**config.mk**
```make
export PLATFORM = asap7
export DESIGN_NAME = pless_mem_arbiter_flat
export DESIGN_NICKNAME = d
export VERILOG_FILES = /design/src/rtl/pless_mem_arbiter_pkg.sv /design/src/rtl/pless_mem_arbiter_if.sv /design/src/rtl/pless_rr_picker.sv /design/src/rtl/pless_mem_arbiter.sv /design/src/flat_wrapper.sv
export SDC_FILE = /design/constraint.sdc
export NUM_CORES = 1
export LEC_CHECK = 0
export BUFFER_PORTS_ARGS = -buffer_cell BUFx2_ASAP7_75t_R
export CAP_MARGIN = 15
export CORE_ASPECT_RATIO = 1.5
export CORE_UTILIZATION = 43
export CORNER = BC
export CTS_BUF_LIST = BUFx4_ASAP7_75t_R
export CTS_CLUSTER_SIZE = 24
export DETAILED_ROUTE_END_ITERATION = 12
export MAX_ROUTING_LAYER = M5
export PLACE_DENSITY = 0.84
export RECOVER_POWER = 100
export SYNTH_ARGS = -nofsm -noshare
export SYNTH_HDL_FRONTEND = slang
export SYNTH_SLANG_ARGS = --single-unit
```
**constraint.sdc**
```tcl
# times in ps, capacitances in fF
create_clock -name clk -period 195 [get_ports clk]
set_input_delay 39 -clock clk [delete_from_list [all_inputs] [get_ports clk]]
set_output_delay 39 -clock clk [all_outputs]
set_load 2 [all_outputs]
```
**src/rtl/pless_mem_arbiter_pkg.sv**
```systemverilog
// Shared types and constants for the scratch-memory arbiter.
package pless_arb_pkg;

    typedef enum logic {
        IDLE = 1'b0,
        BUSY = 1'b1
    } arb_state_e;

    // Width of an owner / round-robin pointer index (at least one bit).
    function automatic int owner_w(input int n);
        return (n <= 2) ? 1 : $clog2(n);
    endfunction

    // Round-robin pointer value after reset: requester 0 goes first.
    localparam int RR_PTR_RST = 0;

endpackage

```
**src/rtl/pless_mem_arbiter_if.sv**
```systemverilog
// Requester bus plus memory port of the scratch-memory arbiter.
// slave = arbiter side, master = requesters/memory side.
interface pless_mem_arbiter_if #(
    parameter int N_REQ  = 3,
    parameter int ADDR_W = 6,
    parameter int DATA_W = 8
);
    logic [N_REQ-1:0]        req;
    logic [N_REQ-1:0]        we;
    logic [N_REQ-1:0]        last;
    logic [N_REQ*ADDR_W-1:0] addr;
    logic [N_REQ*DATA_W-1:0] wdata;
    logic [N_REQ-1:0]        gnt;
    logic [N_REQ-1:0]        rvalid;
    logic [DATA_W-1:0]       rdata;
    logic                    mem_en;
    logic                    mem_we;
    logic [ADDR_W-1:0]       mem_addr;
    logic [DATA_W-1:0]       mem_wdata;
    logic [DATA_W-1:0]       mem_rdata;
    logic                    busy;
    logic                    err_timeout;

    modport slave (
        input  req, we, last, addr, wdata, mem_rdata,
        output gnt, rvalid, rdata, mem_en, mem_we, mem_addr, mem_wdata, busy, err_timeout
    );

    modport master (
        output req, we, last, addr, wdata, mem_rdata,
        input  gnt, rvalid, rdata, mem_en, mem_we, mem_addr, mem_wdata, busy, err_timeout
    );
endinterface

```
**src/rtl/pless_rr_picker.sv**
```systemverilog
// Rotating-priority encoder: first requester at or after rr_ptr, cyclically.
module pless_rr_picker
    import pless_arb_pkg::*;
#(
    parameter int N_REQ = 3,
    parameter int OW    = owner_w(N_REQ)
) (
    input  logic [N_REQ-1:0] req,
    input  logic [OW-1:0]    rr_ptr,
    output logic             found,
    output logic [OW-1:0]    winner
);

    // Scan from rr_ptr upward with wrap; the first hit wins.
    always_comb begin
        int idx;
        idx    = 0;
        found  = 1'b0;
        winner = '0;
        for (int k = 0; k < N_REQ; k++) begin
            idx = (int'(rr_ptr) + k) % N_REQ;
            if (!found && req[idx]) begin
                found  = 1'b1;
                winner = OW'(idx);
            end
        end
    end

endmodule

```
**src/rtl/pless_mem_arbiter.sv**
```systemverilog
// Round-robin arbiter/sequencer for the shared single-port scratch memory.
// Optional burst-length watchdog enabled by defining PLESS_ARB_TIMEOUT_EN.
module pless_mem_arbiter
    import pless_arb_pkg::*;
#(
    parameter int N_REQ     = 3,
    parameter int ADDR_W    = 6,
    parameter int DATA_W    = 8,
    parameter int MAX_BEATS = 8
) (
    input logic               clk,
    input logic               rst_n,
    pless_mem_arbiter_if.slave bus
);

    localparam int OW = owner_w(N_REQ);

    arb_state_e        state_q, state_d;
    logic [OW-1:0]     owner_q, owner_d;
    logic [OW-1:0]     rr_ptr_q, rr_ptr_d;
    logic [N_REQ-1:0]  gnt_q, gnt_d;
    logic [N_REQ-1:0]  rvalid_q, rvalid_d;
    logic              found;
    logic [OW-1:0]     winner;
    logic              beat;
    logic              release_burst;
    logic              force_rel;
    logic [OW-1:0]     rr_next;

    pless_rr_picker #(.N_REQ(N_REQ), .OW(OW)) u_picker (
        .req    (bus.req),
        .rr_ptr (rr_ptr_q),
        .found  (found),
        .winner (winner)
    );

    // A beat happens in every BUSY cycle where the owner keeps req high.
    assign beat          = (state_q == BUSY) && bus.req[owner_q];
    assign release_burst = !bus.req[owner_q] || (beat && bus.last[owner_q]) || force_rel;
    assign rr_next       = (owner_q == OW'(N_REQ - 1)) ? '0 : owner_q + 1'b1;

    assign bus.mem_en    = beat;
    assign bus.mem_we    = beat && bus.we[owner_q];
    assign bus.mem_addr  = bus.addr[owner_q*ADDR_W +: ADDR_W];
    assign bus.mem_wdata = bus.wdata[owner_q*DATA_W +: DATA_W];
    assign bus.rdata     = bus.mem_rdata;
    assign bus.gnt       = gnt_q;
    assign bus.rvalid    = rvalid_q;
    assign bus.busy      = (state_q == BUSY);

    // State, owner, pointer, grant and read-valid registers.
    always_ff @(posedge clk or negedge rst_n) begin
        if (!rst_n) begin
            state_q  <= IDLE;
            owner_q  <= '0;
            rr_ptr_q <= OW'(RR_PTR_RST);
            gnt_q    <= '0;
            rvalid_q <= '0;
        end else begin
            state_q  <= state_d;
            owner_q  <= owner_d;
            rr_ptr_q <= rr_ptr_d;
            gnt_q    <= gnt_d;
            rvalid_q <= rvalid_d;
        end
    end

    // Grant in IDLE, sequence beats in BUSY, release back through IDLE.
    always_comb begin
        state_d  = state_q;
        owner_d  = owner_q;
        rr_ptr_d = rr_ptr_q;
        gnt_d    = gnt_q;
        rvalid_d = '0;
        case (state_q)
            IDLE: begin
                if (found) begin
                    state_d        = BUSY;
                    owner_d        = winner;
                    gnt_d          = '0;
                    gnt_d[winner]  = 1'b1;
                end
            end
            BUSY: begin
                if (beat && !bus.we[owner_q]) rvalid_d[owner_q] = 1'b1;
                if (release_burst) begin
                    state_d  = IDLE;
                    gnt_d    = '0;
                    rr_ptr_d = rr_next;
                end
            end
            default: state_d = IDLE;
        endcase
    end

`ifdef PLESS_ARB_TIMEOUT_EN
    localparam int BW = $clog2(MAX_BEATS + 1);

    logic [BW-1:0] beat_cnt_q;
    logic          err_q;

    // MAX_BEATS-th beat without last ends the burst as if it carried last.
    assign force_rel       = beat && !bus.last[owner_q] && (beat_cnt_q == BW'(MAX_BEATS - 1));
    assign bus.err_timeout = err_q;

    // Beat counter cleared on grant; sticky overrun flag.
    always_ff @(posedge clk or negedge rst_n) begin
        if (!rst_n) begin
            beat_cnt_q <= '0;
            err_q      <= 1'b0;
        end else begin
            if (state_q == IDLE && found) beat_cnt_q <= '0;
            else if (beat)                beat_cnt_q <= beat_cnt_q + 1'b1;
            if (force_rel) err_q <= 1'b1;
        end
    end
`else
    logic unused_max_beats;
    assign unused_max_beats = (MAX_BEATS > 0);
    assign force_rel        = 1'b0;
    assign bus.err_timeout  = 1'b0;
`endif

endmodule

```
**src/flat_wrapper.sv**
```systemverilog
// flat-port wrapper written by rule: the top's interface ports become plain ports
module pless_mem_arbiter_flat import pless_arb_pkg::*;
#(
    parameter int N_REQ     = 3,
    parameter int ADDR_W    = 6,
    parameter int DATA_W    = 8,
    parameter int MAX_BEATS = 8
)
  (clk, rst_n, bus_req, bus_we, bus_last, bus_addr, bus_wdata, bus_mem_rdata, bus_gnt, bus_rvalid, bus_rdata, bus_mem_en, bus_mem_we, bus_mem_addr, bus_mem_wdata, bus_busy, bus_err_timeout);
  pless_mem_arbiter_if #(.N_REQ(N_REQ), .ADDR_W(ADDR_W), .DATA_W(DATA_W)) bus_i ();
  input logic clk;
  input logic rst_n;
  input wire logic [$bits(bus_i.req)-1:0] bus_req;
  input wire logic [$bits(bus_i.we)-1:0] bus_we;
  input wire logic [$bits(bus_i.last)-1:0] bus_last;
  input wire logic [$bits(bus_i.addr)-1:0] bus_addr;
  input wire logic [$bits(bus_i.wdata)-1:0] bus_wdata;
  input wire logic [$bits(bus_i.mem_rdata)-1:0] bus_mem_rdata;
  output wire logic [$bits(bus_i.gnt)-1:0] bus_gnt;
  output wire logic [$bits(bus_i.rvalid)-1:0] bus_rvalid;
  output wire logic [$bits(bus_i.rdata)-1:0] bus_rdata;
  output wire logic [$bits(bus_i.mem_en)-1:0] bus_mem_en;
  output wire logic [$bits(bus_i.mem_we)-1:0] bus_mem_we;
  output wire logic [$bits(bus_i.mem_addr)-1:0] bus_mem_addr;
  output wire logic [$bits(bus_i.mem_wdata)-1:0] bus_mem_wdata;
  output wire logic [$bits(bus_i.busy)-1:0] bus_busy;
  output wire logic [$bits(bus_i.err_timeout)-1:0] bus_err_timeout;
  assign bus_i.req = bus_req;
  assign bus_i.we = bus_we;
  assign bus_i.last = bus_last;
  assign bus_i.addr = bus_addr;
  assign bus_i.wdata = bus_wdata;
  assign bus_i.mem_rdata = bus_mem_rdata;
  assign bus_gnt = bus_i.gnt;
  assign bus_rvalid = bus_i.rvalid;
  assign bus_rdata = bus_i.rdata;
  assign bus_mem_en = bus_i.mem_en;
  assign bus_mem_we = bus_i.mem_we;
  assign bus_mem_addr = bus_i.mem_addr;
  assign bus_mem_wdata = bus_i.mem_wdata;
  assign bus_busy = bus_i.busy;
  assign bus_err_timeout = bus_i.err_timeout;
  pless_mem_arbiter #(.N_REQ(N_REQ), .ADDR_W(ADDR_W), .DATA_W(DATA_W), .MAX_BEATS(MAX_BEATS)) u_core (.clk(clk), .rst_n(rst_n), .bus(bus_i));
endmodule
```
* Yosys cells after proc, flatten, opt, wreduce, memory -nomap -nowiden
Cells that the tools add are included.
** Storage, ports and cells
- Register bits :: 11
- Bits of input ports :: 61
- Output and inout port bits :: 32
- Logic and storage cells :: 75
** Operators by class
- $add $sub $neg :: 3
- $mul :: 1
- Div/mod/pow operators :: 3
- Magnitude comparators :: 7
- Equal/unequal tests :: 3
- Shifts and indexed selects :: 2
- Multiplexer cells :: 34
- Bitwise operators :: 1
- Reductions and logical operators :: 16
** Operators with widths (count)
- 32-bit by 4-bit less-than comparator with 1-bit output (second input constant) :: 3
- 32-bit by 3-bit modulo with 32-bit output (second input constant) :: 2
- 3-bit by 3-bit modulo with 32-bit output (second input constant) :: 1
- 24-bit by 6-bit indexed part select with 8-bit output :: 1
- 18-bit by 6-bit indexed part select with 6-bit output :: 1
- 1-bit 2-to-1 mux :: 16
- 1-bit binary-select mux with 2-bit select :: 6
- 3-bit 2-to-1 mux :: 4
- 1-bit logical AND :: 8
- 2-bit 2-to-1 mux :: 4
- 2-bit by 3-bit less-than comparator with 1-bit output (second input constant) :: 2
- 3-bit case mux with 2 select lines :: 1
- 2-bit AND reduction :: 3
- 1-bit demux with 2-bit select :: 2
- 2-bit by 1-bit greater-or-equal comparator with 1-bit output (second input constant) :: 2
- 1-bit zero test :: 4
- 2-bit by 2-bit multiplier with 4-bit output (second input constant) :: 1
- 2-bit by 1-bit adder with 3-bit output (second input constant) :: 1
- 2-bit by 2-bit adder with 3-bit output (second input constant) :: 1
- 2-bit by 1-bit adder with 2-bit output (second input constant) :: 1
- 2-bit equality test (second input constant) :: 1
- 2-bit by 1-bit != test with 1-bit output (second input constant) :: 1
- 2-bit != test (second input constant) :: 1
- 1-bit case mux with 2 select lines :: 1
- 2 further kinds :: 2

* Logic depth before layout (Yosys ltp)
Gate-level depths: netlist of the first run.
- Depth in word-level cells :: 17
- Mapped depth :: 6
- Mapped depth without buffers :: 5

* Modules after synthesis
Synthesis of the first run repeated with hierarchy kept, for this count alone.
** Second synthesis, totals
- Cell total of the unflattened synthesis :: 139
- Area total of the unflattened synthesis :: 15.688 µm²
** Modules (own cells, without submodules)
- pless_mem_arbiter :: times used 1, cells an instance 130, area each 14.828 µm², sequential area each 4.170 µm²
- pless_rr_picker :: times used 1, cells an instance 9, area each 0.860 µm², sequential area each 0.000 µm²

* Worst setup path before layout of the first run
No wires, ideal clock.
- Path kind :: register to output
- Start :: reg u_core.owner_q[1]
- End :: out bus_mem_addr[4]
- Data arrival time :: 147.7 ps
- Required time :: 156.0 ps
- Slack :: 8.3 ps
- Stages on the path, launching flop included :: 6
- Buffers on the path :: 2
- Cells stage by stage :: DFFASRHQNx1 > BUFx6f > BUFx3 > AND2x2 > AO21x1 > AO22x1
** Between the ends
- Longest elaborated chain between the ends :: 2
** Ends and longest elaborated chain
- start: declaration :: RTL line pless_mem_arbiter.sv:19 : logic [OW-1:0] owner_q, owner_d;
- start signal: assignment :: RTL line pless_mem_arbiter.sv:61 : owner_q <= owner_d;
- 2-bit by 2-bit multiplier with 4-bit output :: RTL line pless_mem_arbiter.sv:44 : assign bus.mem_addr = bus.addr[owner_q*ADDR_W +: ADDR_W];
- 18-bit by 6-bit indexed part select with 6-bit output :: RTL line pless_mem_arbiter.sv:44
- end: declaration :: RTL line flat_wrapper.sv:24 : output wire logic [$bits(bus_i.mem_addr)-1:0] bus_mem_addr;
Every way passes these cells.

* Worst setup path in the final report of the first run
- Start :: reg u_core.owner_q[1]
- End :: out bus_mem_en
** Between the ends
- Longest elaborated chain between the ends :: 3
** Ends and longest elaborated chain
- 1-bit binary-select mux with 2-bit select :: RTL line pless_mem_arbiter.sv:38 : assign beat = (state_q == BUSY) && bus.req[owner_q];
- 1-bit 2-to-1 mux (implied by the code) :: RTL line pless_mem_arbiter.sv:38
- 1-bit logical AND :: RTL line pless_mem_arbiter.sv:38
- end: declaration :: RTL line flat_wrapper.sv:22 : output wire logic [$bits(bus_i.mem_en)-1:0] bus_mem_en;
Every way passes these cells. The select of a mux whose other input is x is not followed.

==> metrics.md, run 1 <==
| Metric | Value |
|---|---|
| Drt via density | `approximately 5.6` |
| Post-synthesis sequential area ratio | `between 20% and 30%` |
| Initial core utilization | `45.1%` |
| Clk buf depth | `2` |
| Post-route minimum period | `between 200 and 250 ps` |
| GPL Wtd Cong | `between 0.5 and 0.6` |
| Top post-synthesis cells by area | `DFFASRHQNx1, AO22x1, AND2x2, AO21x1, BUFx2` |
| Synth top area share | `27.4%` |
| ANT cells | `0` |
| Share of cells above drive strength 1 | `about three fifths` |
| Post-DP HPWL | `348 um` |
| CTS buffer count | `3` |
| Post-Syn Area | `~15 um2` |
| Vias in the first global route | `1507` |
| Die X | `6.86 um` |
| Element type at the critical path end | `output pin` |
| P per Cell Area | `roughly 43000 mW/mm2` |
| Yosys warns | `1` |
| Max cap viols | `0` |
| CTS root buffer | `BUFx4` |
| Tcrit/Tclk final | `115%` |
| CTS tree | `built` |
| Worst endpoint data arrival time | `roughly 190 ps` |
| Final Setup Violations | `16` |
| Setup WS pre-CTS | `6.90 ps` |
| Final Hold Vio Count | `0` |
| Global-route wire length before repair | `between 600 and 700 um` |
| Max-slew headroom | `86.6%` |
| Gr ovfl total | `0` |
| DRT Wirelength | `~440 um` |
| Run status | `complete, but fails checks` |
| Antenna-violating nets left | `0` |
| Cells after Synth | `about 130` |
| Die height | `roughly 9.3 um` |
| GRT Total Usage | `10.6%` |
| Initial DRC Count | `13` |
| Area growth from synthesis to layout | `59.0%` |
| Max Clk Rate | `4440 MHz` |
| Filler cells | `roughly 180` |
| CP max FO | `8` |
| Clk_skew | `about 1.6 ps` |
| Crit path kind | `reg2out` |
| Leak | `approximately 14 nW` |
| Clock latency on the worst-skew pair | `36 ps` |
| Nets | `approximately 280` |
| Setup crit end | `bus_mem_en` |
| Avg Inst Size Synth | `0.119 um2` |
| Hold WC Path Type | `in2async` |
| Worst Path Required | `between 150 and 200 ps` |
| I/O pins | `93` |
| Crit path from | `u_core.owner_q[1]$_DFFE_PN0P_` |
| Largest net degree at the start of global routing | `23` |
| Setup WS post-layout | `-30.0 ps` |
| Clock transition at path regs | `between 10 and 15 ps` |
| R2r setup slk | `3 ps` |
| CTS Hold Bufs | `0` |
| Die ar. | `63.6 um2` |
| Worst slew pin tran | `42.8 ps` |
| Unique masters post-synth | `26` |
| Worst flop-to-flop path startpoint | `u_core.owner_q[1]$_DFFE_PN0P_` |
| Failing checks | `setup timing` |
| Placeable Area | `33.7 um2` |
| Overall power | `about 1.0 mW` |
| FF-to-FF End | `u_core.rr_ptr_q[1]$_DFFE_PN0P_` |
| # clock sinks | `11` |
| Final Util | `71.7%` |
| Vias | `~1500` |
| Finished Layout Cells | `around 270` |
| Drt pass-1 iters | `4` |
| Seq cells post-synth | `11` |
| RSZ-0062 raised after global routing | `yes` |
| Post-placement cell count | `257` |
| Final max-slew violation count | `0` |
| DRC Markers | `0` |
| # rows | `26` |
| Peak supply drop | `0.0123 V` |
| Startpoint Class | `flip-flop` |
| Port bufs | `75` |
| Wire per inst | `1.63 um` |
| Worst reg-to-reg path cell count | `8` |
| # H-tree levels | `1` |
| Area leader, netlist | `DFFASRHQNx1` |
[worst min path at each step]
stage | start | end | slack, ps | cells after the start
floorplan | rst_n | u_core.bus.busy$_DFF_PN0_ | 22 | 0
global placement | rst_n | u_core.bus.gnt[1]$_DFFE_PN0P_ | 44 | 1
detailed placement | rst_n | u_core.bus.gnt[1]$_DFFE_PN0P_ | 44 | 1
CTS | rst_n | u_core.bus.gnt[1]$_DFFE_PN0P_ | 4 | 1
global route | rst_n | u_core.bus.busy$_DFF_PN0_ | 4 | 1
finish | rst_n | u_core.owner_q[0]$_DFFE_PN0P_ | 3 | 1
[metal layers]
layer / vias up / GRT usage (%) / wire length [um]
M1: 603 / - / -
M6: 0 / - / 0
M4: 53 / 3.00 / 41
M7: - / - / 0
M5: 0 / 6.38 / 54
M2: 735 / 14.6 / 136
M3: 112 / 16.1 / 206
[registers in the layout, indices dropped and copies added, names as in the netlist]
| name | flops |
|---|---|
| u_core.bus.gnt | 3 |
| u_core.bus.rvalid | 3 |
| u_core.owner_q | 2 |
| u_core.rr_ptr_q | 2 |
| u_core.bus.busy | 1 |
[power by group]
group | switching (mW) | total, mW | internal, mW
sequential | 0.0260 | 0.154 | 0.128
combinational | 0.368 | 0.817 | 0.449
clock | 0.0286 | 0.0773 | 0.0487
[synth_stat cells]
cell / n
NOR2x1: 2
OR2x2: 1
BUFx3: 1
AO33x2: 2
DFFASRHQNx1: 11
AO32x1: 1
AO21x1: 18
BUFx6f: 1
AO22x1: 16
BUFx2: 14
AND2x2: 20
AOI21x1: 5
INVx1: 14
AND2x4: 2
AO31x2: 2
NAND2x1: 2
AND4x2: 2
OA211x2: 2
INVx3: 1
TIEHIx1: 1
TIELOx1: 1
OAI21x1: 2
AO21x2: 1
MAJx2: 1
OA21x2: 2
AND3x1: 3
[worst max-delay path, stage by stage (launching register included)]
cell	delay [ps]
DFFASRHQNx1	46
BUFx6f	20
AND2x4	17
AO21x1	18
AO21x2	19
AND2x4	15
BUFx6f	12
[kinds of logic (layout without fill, tap and decap cells)]
family / Yosys count / after routing / synth area share [%]
buf+inv: 31 / 110 / 12.8
fa+ha+maj: 1 / 1 / 0.863
compound gates: 51 / 51 / 38.8
simple gates: 32 / 32 / 19.6
other cells: 2 / 12 / 0.575
flops: 11 / 11 / 27.4
[timing repair]
action / CTS / global route
endpoints found under the setup margin: 16 / 16
gates resized for setup: 17 / 15
setup buffers: 5 / 1
pin swaps: 2 / 5
gates cloned: 2 / 0
[layout make-up]
type                       count  area, um2  share of cell area (%)
tie                           12      0.525                    2.17
inverter                      15      0.714                    2.96
clock buffer                   4      0.408                    1.69
multi-input combinational     84       9.43                    39.0
tap                           52       1.52                    6.27
timing repair buffer          91       7.41                    30.6
sequential                    11       4.17                    17.2
[per-stage QoR]
step | hold slack [ps] | instance area (um2) | setup TNS [ps]
2_1_floorplan | 22.1 | 15.6 | 0
3_3_place_gp | 43.9 | 22.2 | 0
3_5_place_dp | 43.7 | 22.2 | 0
4_1_cts | 3.57 | 23.6 | -384
5_1_grt | 3.86 | 24.2 | -466
6_report | 3.08 | 24.2 | -405
[placed cells by master, fill, tap and decap left out, drive strengths merged, types with 2 or more instances in the layout]
cell type / n
BUF: 95
INV: 15
AO22: 16
DFFASRHQN: 11
AND4: 2
AND2: 22
NAND2: 2
AO21: 19
TIEHI: 11
AND3: 3
OA21: 2
AO31: 2
OA211: 2
AOI21: 5
NOR2: 2
AO33: 2
OAI21: 2
Power figures use the tool's default switching activity.
==> run 2: changes to the inputs <==
Settings changed: REMOVE_ABC_BUFFERS set to 1.
==> run 2 against run 1 <==
Net effect:
- cell area shrank 2.2%
- hold slack worse by 0.10 ps
- utilization fell by 1.6 points
- global-route usage down 0.44 points
- die area did not move
- final cell count decreased by 1.5%
- clock-buffer cell count unchanged
- the flow still finishes with violations (setup timing)
- via count up 0.33%
- register-to-register slack better by 12 ps
- wire length down 8.2%
- clock power down 0.9%
==> metrics.md, run 2 (same netlist as run 1, synthesis figures left out) <==
| Metric | Value |
|---|---|
| Run status | `complete, but fails checks` |
| Failing checks | `setup timing` |
| Leak | `12.9 nW (-4.2%)` |
| Crit path kind | `reg2out` |
| Die X | `6.86 um (unchanged)` |
| CTS Hold Bufs | `0 (unchanged)` |
| CP max FO | `8 (unchanged)` |
| Peak supply drop | `0.0133 V (+7.7%)` |
| Crit path max-delay family | `flip-flops` |
| I/O pins | `93 (unchanged)` |
| RSZ-0062 raised after global routing | `yes` |
| ANT cells | `0 (unchanged)` |
| Clock latency on the worst-skew pair | `36 ps (about the same)` |
| Final TNS setup | `-348 ps (+57.0 ps)` |
| DRT Wirelength | `402 um (-8.2%)` |
| Largest net degree at the start of global routing | `23 (unchanged)` |
| Die height | `9.28 um (unchanged)` |
| CTS root buffer | `BUFx4` |
| Filler cells | `192 (+7.9%)` |
| Drt pass-1 iters | `4 (unchanged)` |
| Gr ovfl total | `0 (unchanged)` |
| Worst path cell trace | `BUFx6f, AND2x4, AO21x1, AO21x2, AND3x1, BUFx2` |
| Wire per inst | `1.52 um (-6.8%)` |
| Hold WC Path Type | `in2async` |
| Vias in the first global route | `1517 (+0.66%)` |
| Critical path's slowest cell | `DFFASRHQNx1` |
| DRC Markers | `0 (unchanged)` |
| Startpoint Class | `flip-flop` |
| Drt via density | `5.69 (+1.8%)` |
| # H-tree levels | `1 (unchanged)` |
| CTS tree | `built` |
| Vias | `1508 (+0.33%)` |
| Max-slew headroom | `83.1% (-3.5 points)` |
| Port bufs | `75 (unchanged)` |
| Worst slew pin tran | `54.1 ps (+11.3 ps)` |
| Setup WS post-layout | `-23.2 ps (+6.81 ps)` |
| Global-route wire length before repair | `643 um (-3.0%)` |
| Design Area, Final | `23.6 um2 (-2.2%)` |
| Clock transition at path regs | `12 ps (about the same)` |
| Area growth from synthesis to layout | `55.5%` |
| Buf/Inv on CP | `2 (unchanged)` |
| Clk_skew | `1.45 ps (-0.0982 ps)` |
| Final Setup Violations | `16 (unchanged)` |
| CTS buffer count | `3 (unchanged)` |
| Worst endpoint data arrival time | `179 ps (-7 ps)` |
| Most common cell after layout, fill and taps aside | `BUFx2` |
| Final max-slew violation count | `0 (unchanged)` |
| GPL Wtd Cong | `0.583 (-2.6%)` |
| Placed cell area | `22.0 um2 (-1.1%)` |
| Clk buf depth | `2 (unchanged)` |
| Slowest cell delay on critical path | `43 ps (-3 ps)` |
| Max cap viols | `0 (unchanged)` |
| Placeable Area | `33.7 um2 (unchanged)` |
| Antenna-violating nets left | `0 (unchanged)` |
| Tcrit/Tclk final | `112% (-3.5 points)` |
| Share of cells above drive strength 1 | `60.1% (-0.74 points)` |
| Element type at the critical path end | `output pin` |
| # rows | `26 (unchanged)` |
| Max Clk Rate | `4580 MHz (+3.1%)` |
| Final Util | `70.1% (-1.6 points)` |
| # clock sinks | `11 (unchanged)` |
| Post-placement cell count | `255 (-0.78%)` |
| GRT Total Usage | `10.1% (-0.44 points)` |
| Post-DP HPWL | `340 um (-2.3%)` |
| P per Cell Area | `42900 mW/mm2 (-1.1%)` |
| Finished Layout Cells | `265 (-1.5%)` |
| Setup WS pre-CTS | `3.32 ps (-3.57 ps)` |
| Final Hold Vio Count | `0 (unchanged)` |
| Initial DRC Count | `66 (+53)` |
| Nets | `275 (-1.4%)` |
| Post-route minimum period | `218 ps (-6.81 ps)` |
| Worst Path Required | `156 ps (about the same)` |
| Initial core utilization | `45.1% (unchanged)` |
| Most frequent cells in the layout | `BUFx2, BUFx3, AO21x1` |
| Die ar. | `63.6 um2 (unchanged)` |
## run 2: cell count changes in the layout (fill, tap and decap cells not counted), sizes merged
cell | previous run | this run
BUF | 95 | 91
## run 2: repair_timing
| item | CTS | global route |
|---|---|---|
| endpoints found under the setup margin | 16 | 16 |
| gates resized for setup | 25 | 1 |
| pin swaps | 4 | 0 |
| setup buffers | 4 | 2 |
## run 2: layout make-up
type | instances | area [um2] | share of cell area [%]
Clock buffer | 4 | 0.408 | 1.73
Inverter | 15 | 0.700 | 2.96
Multi-Input combinational cell | 84 | 9.30 | 39.3
Sequential cell | 11 | 4.17 | 17.6
Tap cell | 52 | 1.52 | 6.41
Tie cell | 12 | 0.525 | 2.22
Timing Repair Buffer | 87 | 7.03 | 29.7
## run 2: per-layer routing
metal	up-vias	GRT usage, %	routed length, um
M7	-	-	0
M6	0	-	0
M5	0	3.22	26
M3	116	14.9	181
M2	751	14.8	135
M4	46	5.55	58
M1	595	-	-
## run 2: power by group
group          switching (mW)  internal (mW)  total (mW)
clock network          0.0279         0.0487      0.0766
registers              0.0334          0.128       0.161
logic                   0.348          0.429       0.777
## run 2: worst paths after layout
| kind | cells past startpoint | from | endpoint | slack, ps |
|---|---|---|---|---|
| min in group clk | 3 | bus_we[1] | u_core.bus.rvalid[1]$_DFF_PN0_ | 18 |
| max in group asynchronous | 1 | rst_n | u_core.bus.rvalid[2]$_DFF_PN0_ | 182 |
| setup reg to reg | 8 | u_core.owner_q[1]$_DFFE_PN0P_ | u_core.rr_ptr_q[1]$_DFFE_PN0P_ | 15 |
| hold reg to reg | 3 | u_core.bus.gnt[1]$_DFFE_PN0P_ | u_core.bus.gnt[1]$_DFFE_PN0P_ | 49 |
| setup / recovery | 6 | u_core.owner_q[1]$_DFFE_PN0P_ | bus_mem_we | -23 |
| hold / removal | 1 | rst_n | u_core.bus.gnt[2]$_DFFE_PN0P_ | 3 |
## run 2: stage by stage
| stage | total power [mW] | hold slack, ps |
|---|---|---|
| final | 1.01 | 2.97 |
| after CTS | 1.00 | 3.50 |
| after global placement | 0.838 | 43.8 |
| after detailed placement | 0.843 | 43.7 |
| after global routing | 1.05 | 4.04 |
| after floorplan | 0.627 | 22.1 |
==> run 3: changes to the inputs <==
Settings changed: CTS_BUF_LIST BUFx4_ASAP7_75t_R to BUFx8_ASAP7_75t_R.
==> run 3 against run 2 <==
Net effect:
- the flow still finishes with violations (setup timing)
- combinational power increased by 0.8%
- total power increased by 3.0%
- critical path depth unchanged
- via count unchanged
- utilization increased by 0.78 points
- global-route usage increased by 0.10 points
- sequential power about the same
- fmax increased by 3.2%
- first-iteration DRC count increased by 6.1%
- wire length increased by 1.5%
- hold slack improved by 4.5 ps
==> metrics.md, run 3 (same netlist as run 1, synthesis figures left out) <==
| Metric | Value |
|---|---|
| GRT Total Usage | `10.2% (+0.10 points)` |
| # H-tree levels | `1 (unchanged)` |
| Slowest cell delay on critical path | `41 ps (-2 ps)` |
| DRC Markers | `0 (unchanged)` |
| Post-route minimum period | `212 ps (-6.72 ps)` |
| Design Area, Final | `23.9 um2 (+1.1%)` |
| Worst path cell trace | `BUFx6f, BUFx6f, AND2x2, AO21x1, AO22x1, BUFx3` |
| Buf/Inv on CP | `3 (+1)` |
| Crit path max-delay family | `buffers and inverters` |
| Leak | `13.2 nW (+2.0%)` |
| Tcrit/Tclk final | `108% (-3.4 points)` |
| Post-DP HPWL | `340 um (unchanged)` |
| Peak supply drop | `0.0141 V (+6.4%)` |
| Final TNS setup | `-247 ps (+101 ps)` |
| Initial DRC Count | `70 (+6.1%)` |
| Failing checks | `setup timing` |
| Clk buf depth | `2 (unchanged)` |
| Hold WC Path Type | `in2async` |
| Area growth from synthesis to layout | `57.2%` |
| Initial core utilization | `45.1% (unchanged)` |
| Die X | `6.86 um (unchanged)` |
| Worst endpoint data arrival time | `173 ps (-7 ps)` |
| M4 Use GR | `5.23% (-0.32 points)` |
| # clock sinks | `11 (unchanged)` |
| Wire per inst | `1.53 um (+1.1%)` |
| Post-placement cell count | `255 (unchanged)` |
| Worst Path Required | `156 ps (about the same)` |
| RSZ-0062 raised after global routing | `yes` |
| Clock latency on the worst-skew pair | `32 ps (-3 ps)` |
| Clock transition at path regs | `9 ps (-3 ps)` |
| ANT cells | `0 (unchanged)` |
| CTS buffer count | `3 (unchanged)` |
| CTS root buffer | `BUFx8` |
| Grt M3 use | `14.5% (-0.34 points)` |
| Drt pass-1 iters | `4 (unchanged)` |
| P per Cell Area | `43700 mW/mm2 (+1.9%)` |
| Die ar. | `63.6 um2 (unchanged)` |
| Run status | `complete, but fails checks` |
| Share of cells above drive strength 1 | `59.8% (-0.28 points)` |
| Global-route wire length before repair | `646 um (+0.47%)` |
| Most frequent cells in the layout | `BUFx2, BUFx3, AO21x1` |
| CP max FO | `8 (unchanged)` |
| WL M3 | `182 um (+0.55%)` |
| Vias in the first global route | `1508 (-0.59%)` |
| Overall power | `1.04 mW (+3.0%)` |
| Finished Layout Cells | `266 (+0.38%)` |
| Layer carrying the most global-route usage | `M2` |
| Nets | `276 (+0.36%)` |
| Drt via density | `5.67 (-0.38%)` |
| Worst flop-to-flop path startpoint | `u_core.owner_q[1]$_DFFE_PN0P_` |
| Max cap viols | `0 (unchanged)` |
| CTS tree | `built` |
| Critical path's slowest cell | `DFFASRHQNx1` |
| Startpoint Class | `flip-flop` |
| # rows | `26 (unchanged)` |
| Routed M2 length | `134 um (-0.74%)` |
| Placed cell area | `22.0 um2 (unchanged)` |
| Most common cell after layout, fill and taps aside | `BUFx2` |
| Setup WS post-layout | `-16.5 ps (+6.72 ps)` |
| CTS Hold Bufs | `0 (unchanged)` |
| Worst slew pin tran | `53.5 ps (-0.599 ps)` |
| Crit path kind | `reg2out` |
| Final Hold Vio Count | `0 (unchanged)` |
| Vias | `1508 (unchanged)` |
| Max-slew headroom | `83.3% (+0.19 points)` |
| Clk_skew | `1.07 ps (-0.385 ps)` |
| Die height | `9.28 um (unchanged)` |
| DRT Wirelength | `408 um (+1.5%)` |
| Placeable Area | `33.7 um2 (unchanged)` |
| Antenna-violating nets left | `0 (unchanged)` |
| Crit path from | `u_core.owner_q[1]$_DFFE_PN0P_` |
| M2 Usage GRT | `15.4% (+0.57 points)` |
| Gr ovfl total | `0 (unchanged)` |
| Port bufs | `75 (unchanged)` |
| CP most frequent cell | `BUFx6f` |
| M4 Wirelength | `61 um (+5.2%)` |
| GPL Wtd Cong | `0.583 (unchanged)` |
| Largest net degree at the start of global routing | `23 (unchanged)` |
| Final max-slew violation count | `0 (unchanged)` |
| Final Hold Slack | `7.52 ps (+4.54 ps)` |
| I/O pins | `93 (unchanged)` |
| Element type at the critical path end | `output pin` |
| Max Clk Rate | `4730 MHz (+3.2%)` |
| Final Setup Violations | `16 (unchanged)` |
## run 3: cell types whose count changed in the layout (fill, tap and decap cells not counted), sizes merged
| cell | previous run | this run |
|---|---|---|
| INV | 15 | 16 |
## run 3: report_power, final
group / switching [mW] / internal [mW]
sequential: 0.0328 / 0.128
combinational: 0.349 / 0.434
clock: 0.0306 / 0.0706
## run 3: layout make-up
| type | instances | area (um2) |
|---|---|---|
| multi-input combinational | 84 | 9.30 |
| tie | 12 | 0.525 |
| timing repair buffer | 88 | 7.13 |
| tap | 52 | 1.52 |
| inverter | 15 | 0.700 |
| clock buffer | 3 | 0.525 |
| fill | 194 | 9.83 |
| sequential | 11 | 4.17 |
| clock inverter | 1 | 0.0437 |
## run 3: path summary, 6_finish.rpt
kind                       cells after the start  slack (ps)                              to
min reg2reg                                    3          49   u_core.bus.gnt[1]$_DFFE_PN0P_
max reg2reg                                    8          14  u_core.rr_ptr_q[1]$_DFFE_PN0P_
min in group clk                               3          21  u_core.bus.rvalid[1]$_DFF_PN0_
max in group asynchronous                      1         178  u_core.bus.rvalid[1]$_DFF_PN0_
max                                            6         -17                 bus_mem_addr[0]
min                                            1           8   u_core.owner_q[0]$_DFFE_PN0P_
## run 3: what timing repair did
item	in CTS	in global routing
gates cloned	0	0
setup buffers	4	3
gates resized for setup	25	2
pin swaps	4	1
setup endpoints to repair	16	16
## run 3: metrics by stage
stage	utilization [%]	setup WS, ps
after floorplan	-	-22.4
after global placement	65.1	4.79
after detailed placement	65.1	3.32
after CTS	70.0	-16.6
after global routing	70.9	-21.5
final	70.9	-16.5
## run 3: metal layers
metal / share of wire [%] / vias up
M7: 0 / -
M6: 0 / 0
M5: 7.1 / 0
M4: 15 / 50
M3: 45 / 122
M2: 33 / 739
M1: - / 597
